This design was run with a modified .lib file in place of the original IHP SG13G2 PDK's. Gate delays, capacitances and power were changed (see the excerpt below), so these are not the results of the original IHP SG13G2. The PDK's .lef, .gds and wire RC files are unchanged.

**src/rtl/datapath_mc.sv**
```systemverilog
// Multicycle Fetch/Exec/Writeback datapath executing sll, srl, addi and li
// against an external instruction-memory handshake, with a debug register read port.
module datapath_mc #(
  parameter int unsigned DATA_W  = 8,
  parameter int unsigned REG_AW  = 3,
  parameter int unsigned IMM_W   = 3,
  parameter int unsigned PC_W    = 5,
  parameter int unsigned INSTR_W = 2 + REG_AW + IMM_W
) (
  input  logic               clk,
  input  logic               Reset,
  input  logic               run,
  output logic               imem_req,
  output logic [PC_W-1:0]    imem_addr,
  input  logic [INSTR_W-1:0] imem_data,
  input  logic               imem_valid,
  output logic [PC_W-1:0]    pc,
  output logic               busy,
  output logic               retire,
  input  logic [REG_AW-1:0]  dbg_addr,
  output logic [DATA_W-1:0]  dbg_data
);

  localparam int unsigned NREG = 2 ** REG_AW;

  typedef enum logic [1:0] {
    FETCH = 2'd0,
    EXEC  = 2'd1,
    WB    = 2'd2
  } state_t;

  state_t              state;
  state_t              state_next;
  logic [INSTR_W-1:0]  ir;
  logic [DATA_W-1:0]   result;
  logic [DATA_W-1:0]   alu_c;
  logic [DATA_W-1:0]   regs [NREG];
  logic [1:0]          op;
  logic [REG_AW-1:0]   rd;
  logic [IMM_W-1:0]    imm;
  logic [DATA_W-1:0]   imm_sext;
  logic [DATA_W-1:0]   rd_val;
  logic                fetch_c;
  logic                wb_c;

  // Instruction field decode from the latched instruction word
  assign op       = ir[INSTR_W-1 -: 2];
  assign rd       = ir[IMM_W +: REG_AW];
  assign imm      = ir[IMM_W-1:0];
  assign imm_sext = DATA_W'($signed(imm));
  assign rd_val   = regs[rd];

  assign imem_addr = pc;
  assign dbg_data  = regs[dbg_addr];

  // ALU: rd is both source and destination
  always_comb begin
    alu_c = '0;
    case (op)
      2'b00:   alu_c = (32'(imm) >= DATA_W) ? '0 : (rd_val << imm);
      2'b01:   alu_c = (32'(imm) >= DATA_W) ? '0 : (rd_val >> imm);
      2'b10:   alu_c = rd_val + imm_sext;
      default: alu_c = imm_sext;
    endcase
  end

  // Next-state and handshake outputs; Reset forces all strobes low
  always_comb begin
    state_next = state;
    imem_req   = 1'b0;
    retire     = 1'b0;
    busy       = 1'b0;
    fetch_c    = 1'b0;
    wb_c       = 1'b0;
    case (state)
      FETCH: begin
        imem_req = run;
        busy     = run && !imem_valid;
        if (run && imem_valid) begin
          fetch_c    = 1'b1;
          state_next = EXEC;
        end
      end
      EXEC: begin
        busy       = 1'b1;
        state_next = WB;
      end
      WB: begin
        busy       = 1'b1;
        retire     = 1'b1;
        wb_c       = 1'b1;
        state_next = FETCH;
      end
      default: state_next = FETCH;
    endcase
    if (Reset) begin
      imem_req = 1'b0;
      retire   = 1'b0;
      busy     = 1'b0;
    end
  end

  // State, instruction/result registers, register file and pc
  always_ff @(posedge clk) begin
    if (Reset) begin
      state  <= FETCH;
      pc     <= '0;
      ir     <= '0;
      result <= '0;
      for (int i = 0; i < NREG; i++) begin
        regs[REG_AW'(i)] <= '0;
      end
    end else begin
      state <= state_next;
      if (fetch_c) begin
        ir <= imem_data;
      end
      if (state == EXEC) begin
        result <= alu_c;
      end
      if (wb_c) begin
        regs[rd] <= result;
        pc       <= pc + PC_W'(1);
      end
    end
  end

endmodule

```
**config.mk**
```make
export PLATFORM = ihp-sg13g2
export DESIGN_NAME = datapath_mc
export DESIGN_NICKNAME = d
export VERILOG_FILES = /design/src/rtl/datapath_mc.sv
export SDC_FILE = /design/constraint.sdc
export NUM_CORES = 1
export LEC_CHECK = 0
export BUFFER_PORTS_ARGS = -buffer_cell sg13g2_buf_2
export CORE_ASPECT_RATIO = 1.4
export CORE_MARGIN = 24
export CORE_UTILIZATION = 37
export CTS_CLUSTER_DIAMETER = 120
export DETAILED_ROUTE_END_ITERATION = 16
export LIB_FILES = /design/modified/sg13g2_stdcell_typ_1p20V_25C.lib
export PLACE_DENSITY = 0.57
export SLEW_MARGIN = 0
export SYNTH_ARGS = -nofsm -noshare
export SYNTH_HDL_FRONTEND = slang
export SYNTH_SLANG_ARGS = --single-unit
```
**constraint.sdc**
```tcl
create_clock -name clk -period 3.5 [get_ports clk]
set_input_delay 0.175 -clock clk [delete_from_list [all_inputs] [get_ports clk]]
set_output_delay 0.175 -clock clk [all_outputs]
set_load 0.05 [all_outputs]
```
**ihp-sg13g2_excerpts/config.mk**
```make
# Some lines of ihp-sg13g2/config.mk
# The design's config.mk overrides what is set with ?=.
export DONT_USE_CELLS += \
sg13g2_lgcp_1 \
sg13g2_sighold \
sg13g2_slgcp_1 \
sg13g2_dfrbp_2
export MIN_ROUTING_LAYER    ?= Metal2
export MAX_ROUTING_LAYER    ?= Metal5
```
**ihp-sg13g2_excerpts/tech.lef**
```lef
# Some lines of ihp-sg13g2/lef/sg13g2_tech.lef
LAYER Metal1
  TYPE ROUTING ;
  DIRECTION HORIZONTAL ;
  PITCH 0.42 ;
  WIDTH 0.16 ;
END Metal1
LAYER Metal2
  TYPE ROUTING ;
  DIRECTION VERTICAL ;
  PITCH 0.48 ;
  WIDTH 0.20 ;
END Metal2
LAYER Metal3
  TYPE ROUTING ;
  DIRECTION HORIZONTAL ;
  PITCH 0.42 ;
  WIDTH 0.20 ;
END Metal3
LAYER Metal4
  TYPE ROUTING ;
  DIRECTION VERTICAL ;
  PITCH 0.48 ;
  WIDTH 0.20 ;
END Metal4
LAYER Metal5
  TYPE ROUTING ;
  DIRECTION HORIZONTAL ;
  PITCH 0.42 ;
  WIDTH 0.20 ;
END Metal5
# Some lines of ihp-sg13g2/lef/sg13g2_stdcell.lef
SITE CoreSite
  CLASS CORE ;
  SIZE 0.48 BY 3.78 ;
END CoreSite
```
**ihp-sg13g2_excerpts/setRC.tcl**
```tcl
# Some lines of ihp-sg13g2/setRC.tcl
# Resistance in kohm and capacitance in pF, per um of wire. Final timing uses extracted values instead.
set_layer_rc -layer Metal2 -resistance 2.53519E-03 -capacitance 1.69121E-04
set_layer_rc -layer Metal3 -resistance 1.54329E-03 -capacitance 1.82832E-04
set_layer_rc -layer Metal4 -resistance 6.31424E-04 -capacitance 1.66454E-04
set_layer_rc -layer Metal5 -resistance 6.84051E-04 -capacitance 8.57431E-05
set_wire_rc -signal -resistance 2.07259E-03 -capacitance 1.73072E-04
set_wire_rc -clock -resistance 2.48603E-03 -capacitance 1.44812E-04
```
**ihp-sg13g2_excerpts/modified/cells.lib**
```liberty
/* Modified .lib (not the original IHP SG13G2 values) */
/* Excerpt of the modified library that the flow read. Cells: for some kinds of gate, the type with
   the most instances after synthesis of the first run. Some cells of the worst setup path after
   layout of the first run are included. Delay tables are given for some arcs of that path, cut to
   the rows and columns near its slews and loads. Where several tables fit an arc's edges, the
   slowest sets its delay; tables that set no delay on this path are left out. Further tables are
   examples, with their first few index points only. Other cells, attributes and tables are omitted.
   */
/* /design/modified/sg13g2_stdcell_typ_1p20V_25C.lib (modified) */
library (sg13g2_stdcell_typ_1p20V_25C) {
  delay_model : table_lookup;
  capacitive_load_unit (1,pf);
  leakage_power_unit : "1pW";
  time_unit : "1ns";
  voltage_unit : "1V";
  nom_voltage : 1.2;
  power_lut_template (POWER_7x7ds1) {
    variable_1 : input_transition_time;
    variable_2 : total_output_net_capacitance;
  }
  lu_table_template (TIMING_DELAY_7x7ds1) {
    variable_1 : input_net_transition;
    variable_2 : total_output_net_capacitance;
  }
  power_lut_template (passive_POWER_7x1ds1) {
    variable_1 : input_transition_time;
  }
  cell (sg13g2_a21oi_1) {
    area : 9.072;
    cell_leakage_power : 96.1607;
    pin (Y) {
      direction : "output";
      function : "!((A1*A2)+B1)";
    }
    pin (A1) {
      direction : "input";
      capacitance : 0.002381;
    }
    pin (A2) {
      direction : "input";
      capacitance : 0.0024091;
    }
    pin (B1) {
      direction : "input";
      capacitance : 0.00227385;
    }
  }
  cell (sg13g2_a22oi_1) {
    area : 10.8486;
    pin (Y) {
      direction : "output";
      function : "!((A1*A2)+(B1*B2))";
      timing () {
        related_pin : "B1";
        timing_sense : negative_unate;
        timing_type : combinational;
        when : "(A1 * !A2)";
        cell_fall (TIMING_DELAY_7x7ds1) {
          index_1 ("0.0966, 0.174, 0.3294");
          index_2 ("0.001, 0.0234");
          values ( \
            "0.0793902, 0.207126", \
            "0.0985145, 0.245654", \
            "0.124383, 0.308788" \
          );
        }
      }
    }
    pin (A1) {
      direction : "input";
      capacitance : 0.00245185;
    }
    pin (A2) {
      direction : "input";
      capacitance : 0.0024456;
    }
    pin (B1) {
      direction : "input";
      capacitance : 0.00239992;
    }
    pin (B2) {
      direction : "input";
      capacitance : 0.00238216;
    }
  }
  cell (sg13g2_and2_1) {
    area : 9.072;
    cell_leakage_power : 149.995;
    pin (X) {
      direction : "output";
      function : "(A*B)";
      timing () {
        related_pin : "A";
        timing_sense : positive_unate;
        timing_type : combinational;
        cell_rise (TIMING_DELAY_7x7ds1) {
          index_1 ("0.0186, 0.0966, 0.174");
          index_2 ("0.001, 0.0234");
          values ( \
            "0.0861867, 0.175607", \
            "0.128033, 0.218719", \
            "0.155494, 0.247254" \
          );
        }
      }
    }
    pin (A) {
      direction : "input";
      capacitance : 0.0021866;
    }
    pin (B) {
      direction : "input";
      capacitance : 0.00218106;
    }
  }
  cell (sg13g2_buf_1) {
    area : 7.2576;
    cell_leakage_power : 83.8409;
    pin (X) {
      direction : "output";
      function : "A";
    }
    pin (A) {
      direction : "input";
      capacitance : 0.00165227;
    }
  }
  cell (sg13g2_buf_2) {
    area : 9.072;
    pin (X) {
      direction : "output";
      function : "A";
      timing () {
        related_pin : "A";
        timing_sense : positive_unate;
        timing_type : combinational;
        cell_rise (TIMING_DELAY_7x7ds1) {
          index_1 ("0.3294, 0.6408");
          index_2 ("0.001, 0.0468, 0.078, 0.1296");
          values ( \
            "0.288777, 0.434165, 0.515569, 0.650839", \
            "0.379771, 0.543846, 0.624396, 0.758311" \
          );
        }
      }
    }
    pin (A) {
      direction : "input";
      capacitance : 0.00191206;
    }
  }
  cell (sg13g2_dfrbpq_1) {
    area : 48.9888;
    cell_leakage_power : 357.361;
    pin (Q) {
      direction : "output";
      function : "IQ";
      timing () {
        related_pin : "CLK";
        timing_sense : non_unate;
        timing_type : rising_edge;
        cell_rise (TIMING_DELAY_7x7ds1) {
          index_1 ("0.0186, 0.0966");
          index_2 ("0.0234, 0.039, 0.0648");
          values ( \
            "0.365567, 0.437039, 0.555624", \
            "0.428508, 0.500171, 0.618166" \
          );
        }
      }
    }
    pin (CLK) {
      direction : "input";
      capacitance : 0.00224344;
      internal_power () {
        rise_power (passive_POWER_7x1ds1) {
          index_1 ("0.0186, 0.0966");
          values ( \
            "0.0146922, 0.0141785" \
          );
        }
      }
    }
    pin (D) {
      direction : "input";
      capacitance : 0.00114989;
    }
    pin (RESET_B) {
      direction : "input";
      capacitance : 0.00412019;
    }
    ff (IQ,IQN) {
      clear : "RESET_B'";
      clocked_on : "CLK";
      next_state : "D";
    }
  }
  cell (sg13g2_inv_1) {
    area : 5.4432;
    cell_leakage_power : 74.9738;
    pin (Y) {
      direction : "output";
      function : "!(A)";
      timing () {
        related_pin : "A";
        timing_sense : negative_unate;
        timing_type : combinational;
        cell_rise (TIMING_DELAY_7x7ds1) {
          index_1 ("0.0186, 0.0966");
          index_2 ("0.001, 0.0234");
          values ( \
            "0.0388673, 0.160455", \
            "0.0752851, 0.240746" \
          );
        }
      }
    }
    pin (A) {
      direction : "input";
      capacitance : 0.00240866;
    }
  }
  cell (sg13g2_mux2_1) {
    area : 18.144;
    cell_leakage_power : 275.9;
    pin (X) {
      direction : "output";
      function : "(!S*A0)+(S*A1)";
      timing () {
        related_pin : "S";
        timing_sense : positive_unate;
        timing_type : combinational;
        when : "(!A0 * A1)";
        cell_fall (TIMING_DELAY_7x7ds1) {
          index_1 ("0.0966, 0.174");
          index_2 ("0.001, 0.0234");
          values ( \
            "0.187272, 0.276507", \
            "0.216929, 0.30798" \
          );
        }
      }
      internal_power () {
        related_pin : "S";
        rise_power (POWER_7x7ds1) {
          index_1 ("0.0186, 0.0966");
          index_2 ("0.001, 0.0234, 0.039");
          values ( \
            "0.00889523, 0.00926822, 0.00929517", \
            "0.00880572, 0.0091598, 0.00921703" \
          );
        }
      }
    }
    pin (A0) {
      direction : "input";
      capacitance : 0.00266933;
    }
    pin (A1) {
      direction : "input";
      capacitance : 0.00276923;
    }
    pin (S) {
      direction : "input";
      capacitance : 0.0048483;
    }
  }
  cell (sg13g2_mux4_1) {
    area : 38.1024;
    pin (X) {
      direction : "output";
      function : "(A0*(!S0*!S1))+(A1*(S0*!S1))+(A2*(!S0*S1))+(A3*(S0*S1))";
      timing () {
        related_pin : "S0";
        timing_sense : negative_unate;
        timing_type : combinational;
        when : "(A2 * !A3 * S1)";
        cell_fall (TIMING_DELAY_7x7ds1) {
          index_1 ("0.0966, 0.174, 0.3294, 0.6408");
          index_2 ("0.001, 0.0234");
          values ( \
            "0.316478, 0.425562", \
            "0.350575, 0.45954", \
            "0.400745, 0.509452", \
            "0.475698, 0.584767" \
          );
        }
      }
    }
    pin (A0) {
      direction : "input";
      capacitance : 0.0026711;
    }
    pin (A1) {
      direction : "input";
      capacitance : 0.00264935;
    }
    pin (A2) {
      direction : "input";
      capacitance : 0.00266981;
    }
    pin (A3) {
      direction : "input";
      capacitance : 0.0027291;
    }
    pin (S0) {
      direction : "input";
      capacitance : 0.00791883;
    }
    pin (S1) {
      direction : "input";
      capacitance : 0.00481733;
    }
  }
  cell (sg13g2_nand2_1) {
    area : 7.2576;
    cell_leakage_power : 109.682;
    pin (Y) {
      direction : "output";
      function : "!(A*B)";
      timing () {
        related_pin : "A";
        timing_sense : negative_unate;
        timing_type : combinational;
        cell_rise (TIMING_DELAY_7x7ds1) {
          index_1 ("0.0186, 0.0966");
          index_2 ("0.001, 0.0234, 0.039");
          values ( \
            "0.0240811, 0.0920719, 0.137902", \
            "0.0463279, 0.137284, 0.184748" \
          );
        }
      }
      internal_power () {
        related_pin : "B";
        rise_power (POWER_7x7ds1) {
          index_1 ("0.0186, 0.0966, 0.174");
          index_2 ("0.001, 0.0234, 0.039");
          values ( \
            "0.00157288, 0.00169185, 0.00167195", \
            "0.00144987, 0.00158208, 0.00158627", \
            "0.00154368, 0.00153236, 0.00156228" \
          );
        }
      }
    }
    pin (A) {
      direction : "input";
      capacitance : 0.00294365;
    }
    pin (B) {
      direction : "input";
      capacitance : 0.00303768;
    }
  }
  cell (sg13g2_nor2_1) {
    area : 7.2576;
    cell_leakage_power : 61.3634;
    pin (Y) {
      direction : "output";
      function : "!(A+B)";
    }
    pin (A) {
      direction : "input";
      capacitance : 0.00240214;
    }
    pin (B) {
      direction : "input";
      capacitance : 0.00230606;
    }
  }
  cell (sg13g2_nor4_2) {
    area : 21.7728;
    pin (Y) {
      direction : "output";
      function : "!(A+B+C+D)";
      timing () {
        related_pin : "C";
        timing_sense : negative_unate;
        timing_type : combinational;
        cell_rise (TIMING_DELAY_7x7ds1) {
          index_1 ("0.174, 0.3294, 0.6408");
          index_2 ("0.001, 0.0468");
          values ( \
            "0.254295, 0.808819", \
            "0.29858, 0.904294", \
            "0.35723, 1.07712" \
          );
        }
      }
    }
    pin (A) {
      direction : "input";
      capacitance : 0.00454952;
    }
    pin (B) {
      direction : "input";
      capacitance : 0.00451656;
    }
    pin (C) {
      direction : "input";
      capacitance : 0.00448093;
    }
    pin (D) {
      direction : "input";
      capacitance : 0.00437184;
    }
  }
  cell (sg13g2_o21ai_1) {
    area : 9.072;
    cell_leakage_power : 167.165;
    pin (Y) {
      direction : "output";
      function : "!((A1+A2)*B1)";
      timing () {
        related_pin : "B1";
        timing_sense : negative_unate;
        timing_type : combinational;
        when : "(!A1 * A2)";
        cell_rise (TIMING_DELAY_7x7ds1) {
          index_1 ("0.0186, 0.0966");
          index_2 ("0.001, 0.0234");
          values ( \
            "0.0364337, 0.14437", \
            "0.0694889, 0.204686" \
          );
        }
      }
    }
    pin (A1) {
      direction : "input";
      capacitance : 0.00333783;
    }
    pin (A2) {
      direction : "input";
      capacitance : 0.00330719;
    }
    pin (B1) {
      direction : "input";
      capacitance : 0.00317753;
    }
  }
  cell (sg13g2_or2_1) {
    area : 9.072;
    cell_leakage_power : 82.7244;
    pin (X) {
      direction : "output";
      function : "(A+B)";
      timing () {
        related_pin : "A";
        timing_sense : positive_unate;
        timing_type : combinational;
        cell_rise (TIMING_DELAY_7x7ds1) {
          index_1 ("0.0186, 0.0966, 0.174");
          index_2 ("0.001, 0.0234, 0.039");
          values ( \
            "0.0569304, 0.123564, 0.167432", \
            "0.0944657, 0.161628, 0.205549", \
            "0.118672, 0.186713, 0.230592" \
          );
        }
      }
    }
    pin (A) {
      direction : "input";
      capacitance : 0.00207375;
    }
    pin (B) {
      direction : "input";
      capacitance : 0.00192958;
    }
  }
  cell (sg13g2_tiehi) {
    area : 7.2576;
    cell_leakage_power : 63.292;
    pin (L_HI) {
      direction : "output";
      function : "1";
    }
  }
  cell (sg13g2_xnor2_1) {
    area : 14.5152;
    cell_leakage_power : 142.18;
    pin (Y) {
      direction : "output";
      function : "!(A^B)";
      timing () {
        related_pin : "A";
        timing_sense : non_unate;
        timing_type : combinational;
        cell_rise (TIMING_DELAY_7x7ds1) {
          index_1 ("0.0186, 0.0966");
          index_2 ("0.001, 0.0234");
          values ( \
            "0.084314, 0.288943", \
            "0.127004, 0.338804" \
          );
        }
      }
    }
    pin (A) {
      direction : "input";
      capacitance : 0.00416012;
    }
    pin (B) {
      direction : "input";
      capacitance : 0.00376535;
    }
  }
}
```
(results with the modified .lib)
---- Use of the excerpt's cells after synthesis of the first run ----
cells by type
  cell                           number  area of all instances (sq um)
  dfrbpq_1                       90      4409.0
  mux2_1                         73      1324.5
  nand2_1                        54      391.9
  mux4_1                         39      1486.0
  o21ai_1                        38      344.7
  buf_1                          28      203.2
  nor2_1                         26      188.7
  and2_1                         22      199.6
  buf_2                          13      117.9
  a21oi_1                        12      108.9
  a22oi_1                        8       86.8
  inv_1                          7       38.1
  xnor2_1                        4       58.1
  or2_1                          2       18.1
  nor4_2                         1       21.8
  tiehi                          1       7.3
  types not in the excerpt (19)  104     1437.0
  all cells                      522     10441.6

---- Cell delays on the worst setup path of the routed design of the first run ----
With extracted wires. A load is pins plus wire; the timer also models wire resistance, so a delay can differ from the table's value at that load.
launch
  kind .................................... reg2reg
  launch clock arrival .................... 0.5476 ns
arcs
  cell      pins    edges       input wire delay (ns)  input slew (ns)  load (pF)  arc delay (ns)  arrival at the output (ns)
  dfrbpq_1  CLK->Q  rise->rise  0.0000                 0.0618           0.0539     0.5400          1.0875
  buf_2     A->X    rise->rise  0.0006                 0.3671           0.0568     0.4729          1.5610
  mux4_1    S0->X   rise->fall  0.0011                 0.2361           0.0040     0.3850          1.9471
  mux2_1    A0->X   fall->fall  0.0000                 0.0700           0.0194     0.2423          2.1894
  buf_1     A->X    fall->fall  0.0002                 0.1141           0.0368     0.3341          2.5236
  nor4_2    C->Y    fall->rise  0.0000                 0.2258           0.0054     0.3240          2.8477
  a22oi_1   B1->Y   rise->fall  0.0001                 0.2481           0.0085     0.1663          3.0140
  mux2_1    S->X    fall->fall  0.0001                 0.1370           0.0038     0.2141          3.2282
  o21ai_1   B1->Y   fall->rise  0.0000                 0.0515           0.0032     0.0620          3.2903
end of the path
  arrival ................................. 3.2903 ns
  required time ........................... 3.8097 ns
  slack ................................... 0.5194 ns

(results with the modified .lib)
==> results of run 1 <==
-- where the power goes --
part | total [mW] | switching, mW | internal (mW)
registers | 1.86 | 0.00961 | 1.85
clock network | 1.12 | 0.280 | 0.837
logic | 0.160 | 0.0730 | 0.0873
-- critical path: stages (launching register included) --
cell             delay [ps]
sg13g2_dfrbpq_1         540
sg13g2_buf_2            470
sg13g2_mux4_1           380
sg13g2_mux2_1           240
sg13g2_buf_1            330
sg13g2_nor4_2           320
sg13g2_a22oi_1          170
sg13g2_mux2_1           210
sg13g2_o21ai_1           60
-- worst max path at each step --
stage                        start         end  slack [ps]  depth (start not counted)
after global placement    register   result[7]         640                          8
after floorplan           state[1]  regs[6][0]        1270                          6
after CTS                 register   result[7]         540                          8
final                     register   result[7]         520                          8
after global routing      register   result[7]         340                          8
after detailed placement  register   result[7]         570                          8
-- cell usage after synthesis (all sizes together) --
cell type,n,area (um^2)
nor2b,20,189
or4,1,14.5
and2,22,200
mux4,39,1490
or2,2,18.1
a21oi,14,138
xor2,3,43.5
buf,62,853
nand2,54,392
a22oi,8,86.8
nor2,26,189
nand4,2,21.8
xnor2,4,58.1
nand2b,11,105
o21ai,38,345
nand3,18,163
inv,10,63.5
and3,4,50.8
dfrbpq,90,4410
tiehi,1,7.26
a21o,4,50.8
nor4,1,21.8
nor3,4,36.3
mux2,76,1380
a221oi,8,116
-- cell type report --
class	count	area, um^2
clock inverter	6	32.7
sequential	90	4410
tie	90	653
inverter	10	63.5
fill	1643	15500
multi-input combinational	359	5110
timing repair buffer	92	811
clock buffer	17	749
-- through the flow --
| step | std cells | setup WS, ps | hold slack [ps] | total power, mW | util (%) |
|---|---|---|---|---|---|
| after floorplan | 611 | 1270 | 301 | 2.03 | - |
| after global placement | 633 | 640 | 454 | 2.05 | 40.0 |
| after detailed placement | 633 | 573 | 462 | 2.05 | 40.0 |
| after CTS | 660 | 541 | 0.604 | 3.15 | 43.1 |
| after global routing | 664 | 338 | 8.92 | 3.21 | 43.3 |
| final | 664 | 519 | 49.8 | 3.14 | 43.3 |
-- placed cells by master, fill, tap and decap left out, types with 18 or more instances in the layout --
cell	instances
sg13g2_and2_1	22
sg13g2_dfrbpq_1	90
sg13g2_tiehi	90
sg13g2_buf_2	39
sg13g2_buf_1	45
sg13g2_nand2_1	54
sg13g2_nand3_1	18
sg13g2_nor2_1	26
sg13g2_mux4_1	39
sg13g2_o21ai_1	38
sg13g2_nor2b_1	18
sg13g2_mux2_1	73
-- metal layers --
layer	vias to the layer above	track usage (%)
Metal1	2149	-
Metal2	2008	16.8
Metal3	124	8.23
Metal4	0	0.320
Metal5	-	0
-- cells by family (layout without fill, tap and decap cells) --
family	count (synthesis)	after routing
simple gates	165	165
mux	115	115
compound gates	72	72
buf+inv	72	125
other cells	1	90
xor+xnor	7	7
flops	90	90
-- state kept, by name, summed over array words and instances, names as in the netlist, named ones only --
| name | count |
|---|---|
| ir | 8 |
| regs | 64 |
| state | 2 |
| result | 8 |
| imem_addr | 5 |
==> Flow_metrics.wiki, run 1 <==
{| class="wikitable"
! Metric !! Value
|-
| Run status || finished with violations
|-
| Failing checks || fanout limit
|-
| Worst-margin pin slew || 757 ps
|-
| Maximum clock frequency || between 300 and 400 MHz
|-
| Routability cong. || 0.473
|-
| Number of H-tree branching levels || 4
|-
| Maximum number of pins on one net before global-route repair || 17
|-
| Critical register-to-register path endpoint || result[7]
|-
| Static leakage power || 1090 nW
|-
| Wire length the detailed router placed on Metal2 || about 12 mm
|-
| Via count of the first global-routing pass || 4,430
|-
| Metal4 wirelength from detailed routing || 932 um
|-
| Worst IR drop on VDD || between 0.003 and 0.004 V
|-
| I/O pin total || 36
|-
| Half-perimeter wire length of the detailed placement result || ~16 mm
|-
| Placeable Area || around 27,000 um^2
|-
| Post-route minimum period || 2980 ps
|-
| Area share of xor/xnor cells in the synthesized design || 0.973%
|-
| Count of synthesis-stage warnings from yosys || 2
|-
| Post-Route WL || 20.9 mm
|-
| Worst-case hold path end point || ir[4]
|-
| DIE HEIGHT || 247 um
|-
| Total length of routed Metal3 wires || 7.89 mm
|-
| Final clock period utilization by the worst path || a little under nine tenths
|-
| WL per Instance || 31.4 um
|-
| Pins over their fanout limit || 1
|-
| Count of state elements after synthesis || 90
|-
| R2r worst-path depth || 8
|-
| Worst slew margin || 69.8%
|-
| Power density over cell area || between 200 and 300 nW/um^2
|-
| Area share of and/or/nand/nor cells after synthesis || between 10% and 20%
|-
| Buffer levels on the longest clock path || 2
|-
| GRT Resource Usage Total || 6.09%
|-
| Final count of hold timing violations || 0
|-
| TritonCTS clock tree || built
|-
| Share of layout cells above drive strength 1 || between 10% and 20%
|-
| DR vias || 4,281
|-
| Iteration count of the initial detailed-routing pass || 4
|-
| Post-route antenna net violation count || 0
|-
| Total of cells resized after clock tree synthesis || 0
|-
| Mean Syn Cell Area || 20.0 um^2
|-
| Setup slack of the most critical reg-to-reg path || just over 500 ps
|-
| Vias per Instance || 6.45
|-
| Largest driver fanout on the critical path || 8
|-
| Die width || 190 um
|-
| Starting Density || 38.3%
|-
| Number of distinct library cell variants in the gate-level netlist after synthesis || 35
|-
| Main combinational cell family by area after synthesis || multiplexers
|-
| CTS Buf Count || 17
|-
| Final setup fails || 0
|-
| Worst Path Arrival || roughly 3300 ps
|-
| Mapped Area || 10,400 um^2
|-
| Remaining DRCs || 0
|-
| Die Outline Area || 46,900 um^2
|-
| Instance area after placement || ~11,000 um^2
|-
| Sum of overflow across all layers after global routing || 0
|-
| Unrepaired setup endpoints after global routing || no
|-
| Number of sinks handled by clock tree synthesis || 90
|-
| Slew Limit Fails || 0
|-
| Sort of element at the end of the critical path || register
|-
| Tap Cells || 0
|-
| Cell area after layout || 11,800 um^2
|-
| Multiplexer share of the synthesized area || 27.5%
|-
| Min-Delay Path Depth || 3
|-
| Final-layout setup total negative slack || 0 ps
|-
| Clk Latency, worst-skew pair || about 550 ps
|-
| Area added between synthesis and finish || 13.3%
|-
| Root buffer selected by CTS || sg13g2_buf_8
|-
| Min-Delay Path Class || in2reg
|-
| Antenna violations before repair || 0
|-
| Worst clock skew || 8.22 ps
|-
| Number of instances in the synthesized netlist || 522
|-
| Number of violations of the max-capacitance limit || 0
|-
| Count of port buffers added during placement || 35
|-
| Post-CTS setup buffers || 0
|-
| Number of diodes added for antenna fixing || 0
|-
| Critical path required time || 3810 ps
|-
| Clock slew at reported path FFs || 60 ps
|-
| Post-synthesis compound-gate area fraction || under 10%
|-
| Uppermost signal routing layer after detailed routing || Metal4
|-
| Number of violations reported at the end of detailed-routing iteration 0 || 232
|-
| Sequential area share after synthesis || 42.2%
|-
| Number of buffers inserted for hold repair after clock tree synthesis || 4
|-
| Wire length of the first global-routing pass || 31.7 mm
|-
| Launch instance of the worst min-delay path || imem_data[4]
|-
| Type of the setup path with the least slack || reg2reg
|-
| Startpoint type of the worst setup path || register
|-
| Number of placement rows || between 50 and 60
|-
| Total Nets Final || between 600 and 700
|}
Power figures use the tool's default switching activity.
==> run 2: changes to the inputs <==
Settings changed: GPL_TIMING_DRIVEN set to 0, REMOVE_ABC_BUFFERS set to 1.
(results with the modified .lib)
==> run 2 against run 1 <==
Net effect:
- flip-flop and latch count unchanged
- global-route usage rose by 0.25 points
- largest power group unchanged
- hold slack got worse by 20 ps
- sequential power about the same
- total power shrank 0.29%
- combinational power grew 2%
- critical path type unchanged
- clock skew is 1.8 ps lower
- the flow still finishes with violations (fanout limit)
- die area did not move
==> Flow_metrics.wiki, run 2 (same netlist as run 1, synthesis figures left out) <==
{| class="wikitable"
! Metric !! Value
|-
| Sw Pwr || 0.353 mW (-2.8%)
|-
| Iteration count of the initial detailed-routing pass || 5 (+1)
|-
| Number of violations reported at the end of detailed-routing iteration 0 || 328 (+41%)
|-
| Clock power share || 35.3% (-0.3 points)
|-
| Worst slew margin || 66.8% (-3.0 points)
|-
| Maximum number of pins on one net before global-route repair || 17 (unchanged)
|-
| Post-Route WL || 21.3 mm (+2.0%)
|-
| Run status || finished with violations
|-
| Worst clock skew || 6.44 ps (-1.78 ps)
|-
| Routability cong. || 0.504 (+6.5%)
|-
| Die Outline Area || 46,900 um^2 (unchanged)
|-
| Worst path max stage delay || 450 ps (-90 ps)
|-
| Share of layout cells above drive strength 1 || 11.1% (+0.89 points)
|-
| Flop pwr share || 59.5% (+0.2 points)
|-
| Post-route antenna net violation count || 0 (unchanged)
|-
| Type of the setup path with the least slack || reg2reg
|-
| Failing checks || fanout limit
|-
| TritonCTS clock tree || built
|-
| Total buffers and inverters traversed by the critical path || 4 (+2)
|-
| Setup slack of the most critical reg-to-reg path || 260 ps (-260 ps)
|-
| Vias per Instance || 6.41 (-0.62%)
|-
| Area added between synthesis and finish || 13.6%
|-
| I/O pin total || 36 (unchanged)
|-
| Max reg flops || 64 (unchanged)
|-
| CP max stage cell || sg13g2_dfrbpq_1
|-
| Core occupancy in the finished layout || 43.4% (+0.12 points)
|-
| Count of port buffers added during placement || 35 (unchanged)
|-
| Worst IR drop on VDD || 0.00418 V (+24%)
|-
| Largest driver fanout on the critical path || 8 (unchanged)
|-
| Post-route minimum period || 3240 ps (+259 ps)
|-
| Largest reg by FF count || regs
|-
| Final count of hold timing violations || 0 (unchanged)
|-
| Internal power component || 2.78 mW (about the same)
|-
| Die width || 190 um (unchanged)
|-
| Instance area after placement || 11,000 um^2 (+0.33%)
|-
| Static leakage power || 1090 nW (+0.21%)
|-
| Unrepaired setup endpoints after global routing || no
|-
| Sum of overflow across all layers after global routing || 0 (unchanged)
|-
| DIE HEIGHT || 247 um (unchanged)
|-
| Count of fill cells added during filler insertion || 1,622 (-1.3%)
|-
| WL per Instance || 32.0 um (+1.9%)
|-
| Total Nets Final || 676 (+0.15%)
|-
| Number of placement rows || 51 (unchanged)
|-
| Power density over cell area || 264 nW/um^2 (-0.56%)
|-
| Number of H-tree branching levels || 4 (unchanged)
|-
| Starting Density || 38.3% (unchanged)
|-
| Clk Latency, worst-skew pair || 550 ps (about the same)
|-
| Design Power || 3.13 mW (-0.29%)
|-
| Placeable Area || 27,300 um^2 (unchanged)
|-
| Worst hold slack across all endpoints || 30.0 ps (-19.8 ps)
|-
| Leading cell types in the layout, fill and taps excluded || sg13g2_dfrbpq_1 (90), sg13g2_tiehi (90), sg13g2_mux2_1 (73)
|-
| Number of violations of the max-capacitance limit || 0 (unchanged)
|-
| GRT Resource Usage Total || 6.34% (+0.25 points)
|-
| Worst-margin pin slew || 833 ps (+75.9 ps)
|-
| Most frequent cell on the critical path || sg13g2_buf_1
|-
| Number of sinks handled by clock tree synthesis || 90 (unchanged)
|-
| Area of the multi-input gates || 5110 um^2 (unchanged)
|-
| Crit-path cells || buf_8 > mux4_1 > mux2_1 > buf_1 > buf_1 > buf_1 > nand3_1 > nor2_1 > a22oi_1 > mux2_1 > o21ai_1
|-
| Critical path required time || 3820 ps (about the same)
|-
| Sort of element at the end of the critical path || register
|-
| Worst setup margin || 261 ps (-259 ps)
|-
| FF/Latch Area || 4410 um^2 (unchanged)
|-
| Half-perimeter wire length of the detailed placement result || 17.0 mm (+4.6%)
|-
| CP top delay family || buffers and inverters
|-
| DR vias || 4,261 (-0.47%)
|-
| Post-CTS setup buffers || 0 (unchanged)
|-
| Slew Limit Fails || 0 (unchanged)
|-
| Switching fraction of total power || 11.3% (-0.29 points)
|-
| Wire length of the first global-routing pass || 32.7 mm (+3.0%)
|-
| Leading registers by flop count || regs: 64 flops, ir: 8 flops, result: 8 flops
|-
| Final setup fails || 0 (unchanged)
|-
| Tap Cells || 0 (unchanged)
|-
| Startpoint type of the worst setup path || register
|-
| Antenna violations before repair || 0 (unchanged)
|-
| Pins over their fanout limit || 1 (unchanged)
|-
| Min-Delay Path Class || in2reg
|-
| Logic gate share of total power || 5.2% (about the same)
|-
| Final clock period utilization by the worst path || 92.6% (+7.4 points)
|-
| Worst Path Arrival || 3560 ps (+270 ps)
|-
| Setup slack after placement || -1070 ps (-1650 ps)
|-
| Maximum clock frequency || 309 MHz (-8.0%)
|-
| Buffer levels on the longest clock path || 2 (unchanged)
|-
| Number of diodes added for antenna fixing || 0 (unchanged)
|-
| Root buffer selected by CTS || sg13g2_buf_8
|-
| Cell area after layout || 11,900 um^2 (+0.28%)
|-
| Via count of the first global-routing pass || 4,390 (-0.90%)
|-
| CTS Buf Count || 17 (unchanged)
|-
| Remaining DRCs || 0 (unchanged)
|-
| Clock slew at reported path FFs || 60 ps (about the same)
|}
[run 2: cell count changes in the layout (fill, tap and decap cells not counted), sizes merged]
cell,previous run,this run
buf,101,106
dlygate4sd3,8,4
[run 2: area by class of cell]
type / count / share of cell area, %
inverter: 10 / 0.535
sequential: 90 / 37.2
clock buffer: 17 / 6.32
multi-input combinational: 359 / 43.1
tie: 90 / 5.51
clock inverter: 6 / 0.275
timing repair buffer: 93 / 7.11
[run 2: power by group through the flow]
stage	clock, mW	sequential [mW]	combinational [mW]
3_5_place_dp	0	1.90	0.158
5_1_grt	1.17	1.86	0.178
2_1_floorplan	0	1.91	0.0945
6_report	1.11	1.86	0.164
3_3_place_gp	0	1.91	0.131
4_1_cts	1.13	1.86	0.162
[run 2: worst min-delay path, delay by kind of cell]
kind                   cells  cell delay [ps]
multiplexers               1              150
buffers and inverters      1              110
AND/OR/NAND/NOR            1               90
[run 2: metrics by stage]
stage | TNS (ps) | cells
floorplan | 0 | 549
global placement | 0 | 584
detailed placement | -29460 | 639
CTS | 0 | 666
global route | 0 | 665
finish | 0 | 665
[run 2: worst paths after layout]
path	endpoint	depth (start not counted)	from
setup / recovery	result[7]	11	register
hold / removal	ir[1]	3	imem_data[1]
setup reg to reg	result[7]	11	register
hold reg to reg	regs[2][1]	2	result[1]
[run 2: routing by layer]
metal	global-route usage [%]	share of wire [%]	routed length (um)	vias to the layer above
Metal5	0	0.11	24	-
Metal4	0.705	6.4	1370	7
Metal3	8.99	40	8480	165
Metal2	16.6	54	11400	1930
Metal1	-	-	-	2159
[run 2: repair_timing]
item,4_1_cts,5_1_grt
endpoints found under the hold margin,3,0
gates resized for setup,12,6
hold buffers,4,0
endpoints found under the setup margin,11,9
cloned,0,0
==> run 3: changes to the inputs <==
Settings changed: ABC_AREA set to 1, CTS_CLUSTER_DIAMETER 120 to 30.
(results with the modified .lib)
==> run 3 against run 2 <==
Net effect:
- the run still ends with fanout limit unresolved
- final area grew 2.1%
- clock skew shrank 1.5 ps
- critical path depth grew 12
- global-route usage grew 0.53 points
- cell count grew 42%
- hold slack gained 110 ps
- worst setup slack gained 81 ps
- via count grew 29%
- area after synthesis grew 0.66%
- sequential share of layout area shrank 0.75 points
- wire length grew 10%
- largest power group unchanged
==> Flow_metrics.wiki, run 3 <==
{| class="wikitable"
! Metric !! Value
|-
| Buffer levels on the longest clock path || 2 (unchanged)
|-
| TritonCTS clock tree || built
|-
| Remaining DRCs || 0 (unchanged)
|-
| Worst clock skew || 4.93 ps (-1.51 ps)
|-
| Gr busiest metal || Metal2
|-
| Count of port buffers added during placement || 35 (unchanged)
|-
| Via count of the first global-routing pass || 5,424 (+24%)
|-
| Worst slew margin || 57.0% (-9.7 points)
|-
| Worst hold slack across all endpoints || 138 ps (+108 ps)
|-
| Number of diodes added for antenna fixing || 0 (unchanged)
|-
| Final count of hold timing violations || 0 (unchanged)
|-
| Maximum clock frequency || 317 MHz (+2.6%)
|-
| Power density over cell area || 268 nW/um^2 (+1.5%)
|-
| Routability cong. || 0.501 (-0.60%)
|-
| Startpoint type of the worst setup path || register
|-
| DR vias || 5,500 (+29%)
|-
| Logic gate share of total power || 8.3% (+3.1 points)
|-
| Post-Route WL || 23.5 mm (+10%)
|-
| DIE HEIGHT || 247 um (+0.27%)
|-
| Worst path max stage delay || 370 ps (-80 ps)
|-
| Clock slew at reported path FFs || 60 ps (about the same)
|-
| Root buffer selected by CTS || sg13g2_buf_8
|-
| Final-layout setup total negative slack || 0 ps (unchanged)
|-
| Core occupancy in the finished layout || 43.4% (-0.083 points)
|-
| Switching fraction of total power || 14.2% (+3.0 points)
|-
| Number of H-tree branching levels || 4 (unchanged)
|-
| Static leakage power || 1100 nW (+0.80%)
|-
| Most frequent cell on the critical path || sg13g2_nand2_1
|-
| Tap Cells || 0 (unchanged)
|-
| Post-route minimum period || 3160 ps (-81.2 ps)
|-
| CP max stage cell || sg13g2_dfrbpq_2
|-
| Most used flip-flop cell after synthesis || sg13g2_dfrbpq_1
|-
| Starting Density || 37.6% (-0.62 points)
|-
| Unrepaired setup endpoints after global routing || no
|-
| Largest reg by FF count || regs
|-
| Iteration count of the initial detailed-routing pass || 4 (-1)
|-
| Die width || 190 um (+0.24%)
|-
| Leading registers by flop count || regs: 64 flops, ir: 8 flops, result: 8 flops
|-
| Number of sinks handled by clock tree synthesis || 90 (unchanged)
|-
| Total buffers and inverters traversed by the critical path || 5 (+1)
|-
| Area added between synthesis and finish || 15.2%
|-
| Mean Syn Cell Area || 13.3 um^2 (-33%)
|-
| Crit-path cells || buf_8 > buf_4 > inv_16 > buf_1 > buf_8 > nand2_1 > nand2_1 > nand2_1 > nand2_1 > nand2_2 > a21oi_2 > nand3_1 > nand2_1 > nand2_2 > nand2_2 > nand2_1 > nand2_2 > nand3_1 > nand2_1 > nand2_2 > nand2_2 > a21oi_2 > nor2_2
|-
| Count of synthesis-stage warnings from yosys || 2 (unchanged)
|-
| Clock power share || 34.1% (-1.2 points)
|-
| Slew Limit Fails || 0 (unchanged)
|-
| Sum of overflow across all layers after global routing || 0 (unchanged)
|-
| CTS Buf Count || 17 (unchanged)
|-
| Number of placement rows || 52 (+2.0%)
|-
| Largest driver fanout on the critical path || 8 (unchanged)
|-
| Pins over their fanout limit || 1 (unchanged)
|-
| Most instantiated cells after synthesis || sg13g2_nand2_1 (166), sg13g2_o21ai_1 (153), sg13g2_inv_1 (93), sg13g2_dfrbpq_1 (90), sg13g2_a21oi_1 (74)
|-
| Max reg flops || 64 (unchanged)
|-
| Number of distinct library cell variants in the gate-level netlist after synthesis || 31 (-11%)
|-
| Most area-hungry cell type in the Yosys netlist || sg13g2_dfrbpq_1
|-
| Leading cell types in the layout, fill and taps excluded || sg13g2_nand2_1 (166), sg13g2_o21ai_1 (153), sg13g2_inv_1 (99)
|-
| Global routing Metal4 resource utilization || 0.0376% (-0.67 points)
|-
| Area share of the leading cell type in the synthesized netlist || 41.9% (-0.28 points)
|-
| Final setup fails || 0 (unchanged)
|-
| Maximum number of pins on one net before global-route repair || 17 (unchanged)
|-
| Total Nets Final || 954 (+41%)
|-
| Number of instances in the synthesized netlist || 788 (+51%)
|-
| Sequential area share after synthesis || 41.9% (-0.28 points)
|-
| Clk Latency, worst-skew pair || 540 ps (about the same)
|-
| Type of the setup path with the least slack || reg2reg
|-
| Antenna violations before repair || 0 (unchanged)
|-
| Worst IR drop on VDD || 0.00493 V (+18%)
|-
| Post-Place Cells || 911 (+43%)
|-
| CP top delay family || simple AND/OR/NAND/NOR gates
|-
| Die Outline Area || 47,100 um^2 (+0.51%)
|-
| Metal3 Usage GRT || 10.4% (+1.4 points)
|-
| Worst Path Arrival || 3490 ps (-70 ps)
|-
| Count of state elements after synthesis || 90 (unchanged)
|-
| Final Non-Filler Cells || 943 (+42%)
|-
| Half-perimeter wire length of the detailed placement result || 18.3 mm (+8.0%)
|-
| I/O pin total || 36 (unchanged)
|-
| GRT Resource Usage Total || 6.87% (+0.53 points)
|-
| Sort of element at the end of the critical path || register
|-
| GR Layer Usage Metal2 || 17.9% (+1.3 points)
|-
| Failing checks || fanout limit
|-
| Post-route antenna net violation count || 0 (unchanged)
|-
| Number of violations reported at the end of detailed-routing iteration 0 || 304 (-7.3%)
|-
| Final clock period utilization by the worst path || 90.2% (-2.3 points)
|-
| WL per Instance || 24.9 um (-22%)
|-
| Worst-margin pin slew || 1080 ps (+244 ps)
|-
| Vias per Instance || 5.83 (-9.0%)
|-
| Run status || finished with violations
|-
| Flop pwr share || 57.6% (-1.9 points)
|-
| Biggest area contributors in the synthesized netlist || sg13g2_dfrbpq_1 (42%), sg13g2_o21ai_1 (13%), sg13g2_nand2_1 (11%)
|-
| Number of violations of the max-capacitance limit || 0 (unchanged)
|-
| Min-Delay Path Class || in2reg
|-
| Internal power component || 2.79 mW (+0.21%)
|-
| Sw Pwr || 0.462 mW (+31%)
|-
| Wire length of the first global-routing pass || 36.2 mm (+11%)
|-
| Critical path required time || 3830 ps (about the same)
|-
| Placeable Area || 27,900 um^2 (+2.3%)
|-
| Share of layout cells above drive strength 1 || 11.3% (+0.22 points)
|-
| Mapped Area || 10,500 um^2 (+0.66%)
|-
| Cell with the most instances after synthesis || sg13g2_nand2_1
|-
| Leading cell type in the layout, fill and taps excluded || sg13g2_nand2_1
|}
-- run 3: metrics by stage --
step	setup WS, ps	total power, mW	area, um^2
floorplan	930	2.07	10400
global placement	30.7	2.15	10700
detailed placement	-517	2.16	11100
CTS	51.9	3.27	12100
global route	4.24	3.34	12100
finish	342	3.25	12100
-- run 3: per-layer routing --
metal / part of all wire (%) / wire [um]
Metal5: 0.060 / 14
Metal4: 4.5 / 1070
Metal3: 43 / 10100
Metal2: 52 / 12300
-- run 3: cell families (layout without fill, tap and decap cells) --
logic type,count (synthesis),count (layout),share of synthesized area [%]
simple gates,283,283,22.1
compound gates,245,245,21.8
buf+inv,166,232,13.7
flops,90,90,41.9
xor+xnor,3,3,0.414
other cells,1,90,0.0691
-- run 3: worst paths after layout --
path | cells past startpoint | to | slack [ps] | start
max | 23 | result[6] | 340 | register
min | 4 | result[0] | 140 | Reset
max reg2reg | 23 | result[6] | 340 | register
min reg2reg | 2 | regs[4][6] | 470 | regs[4][6]
-- run 3: tightest hold or removal path: cells and delay by family --
family,cells,cell delay (ps)
buffers and inverters,2,250
AO/OA/AOI/OAI,2,200
-- run 3: power groups by stage --
stage	logic, mW	registers, mW	clock network, mW
6_report	0.269	1.87	1.11
5_1_grt	0.301	1.87	1.17
4_1_cts	0.266	1.87	1.13
3_5_place_dp	0.256	1.91	0
3_3_place_gp	0.232	1.92	0
2_1_floorplan	0.156	1.91	0
-- run 3: repair_timing --
item | in CTS | in global routing
setup buffers | 0 | 0
hold endpoints to repair | 12 | 0
gates resized for setup | 9 | 7
hold buffers | 9 | 0
setup endpoints to repair | 8 | 8
-- run 3: area by class of cell --
cell class	instances	area, um^2
fill	1822	15800
clock inverter	6	32.7
inverter	107	657
clock buffer	17	749
timing repair buffer	102	953
sequential	90	4410
multi-input combinational	531	4660
tie	90	653
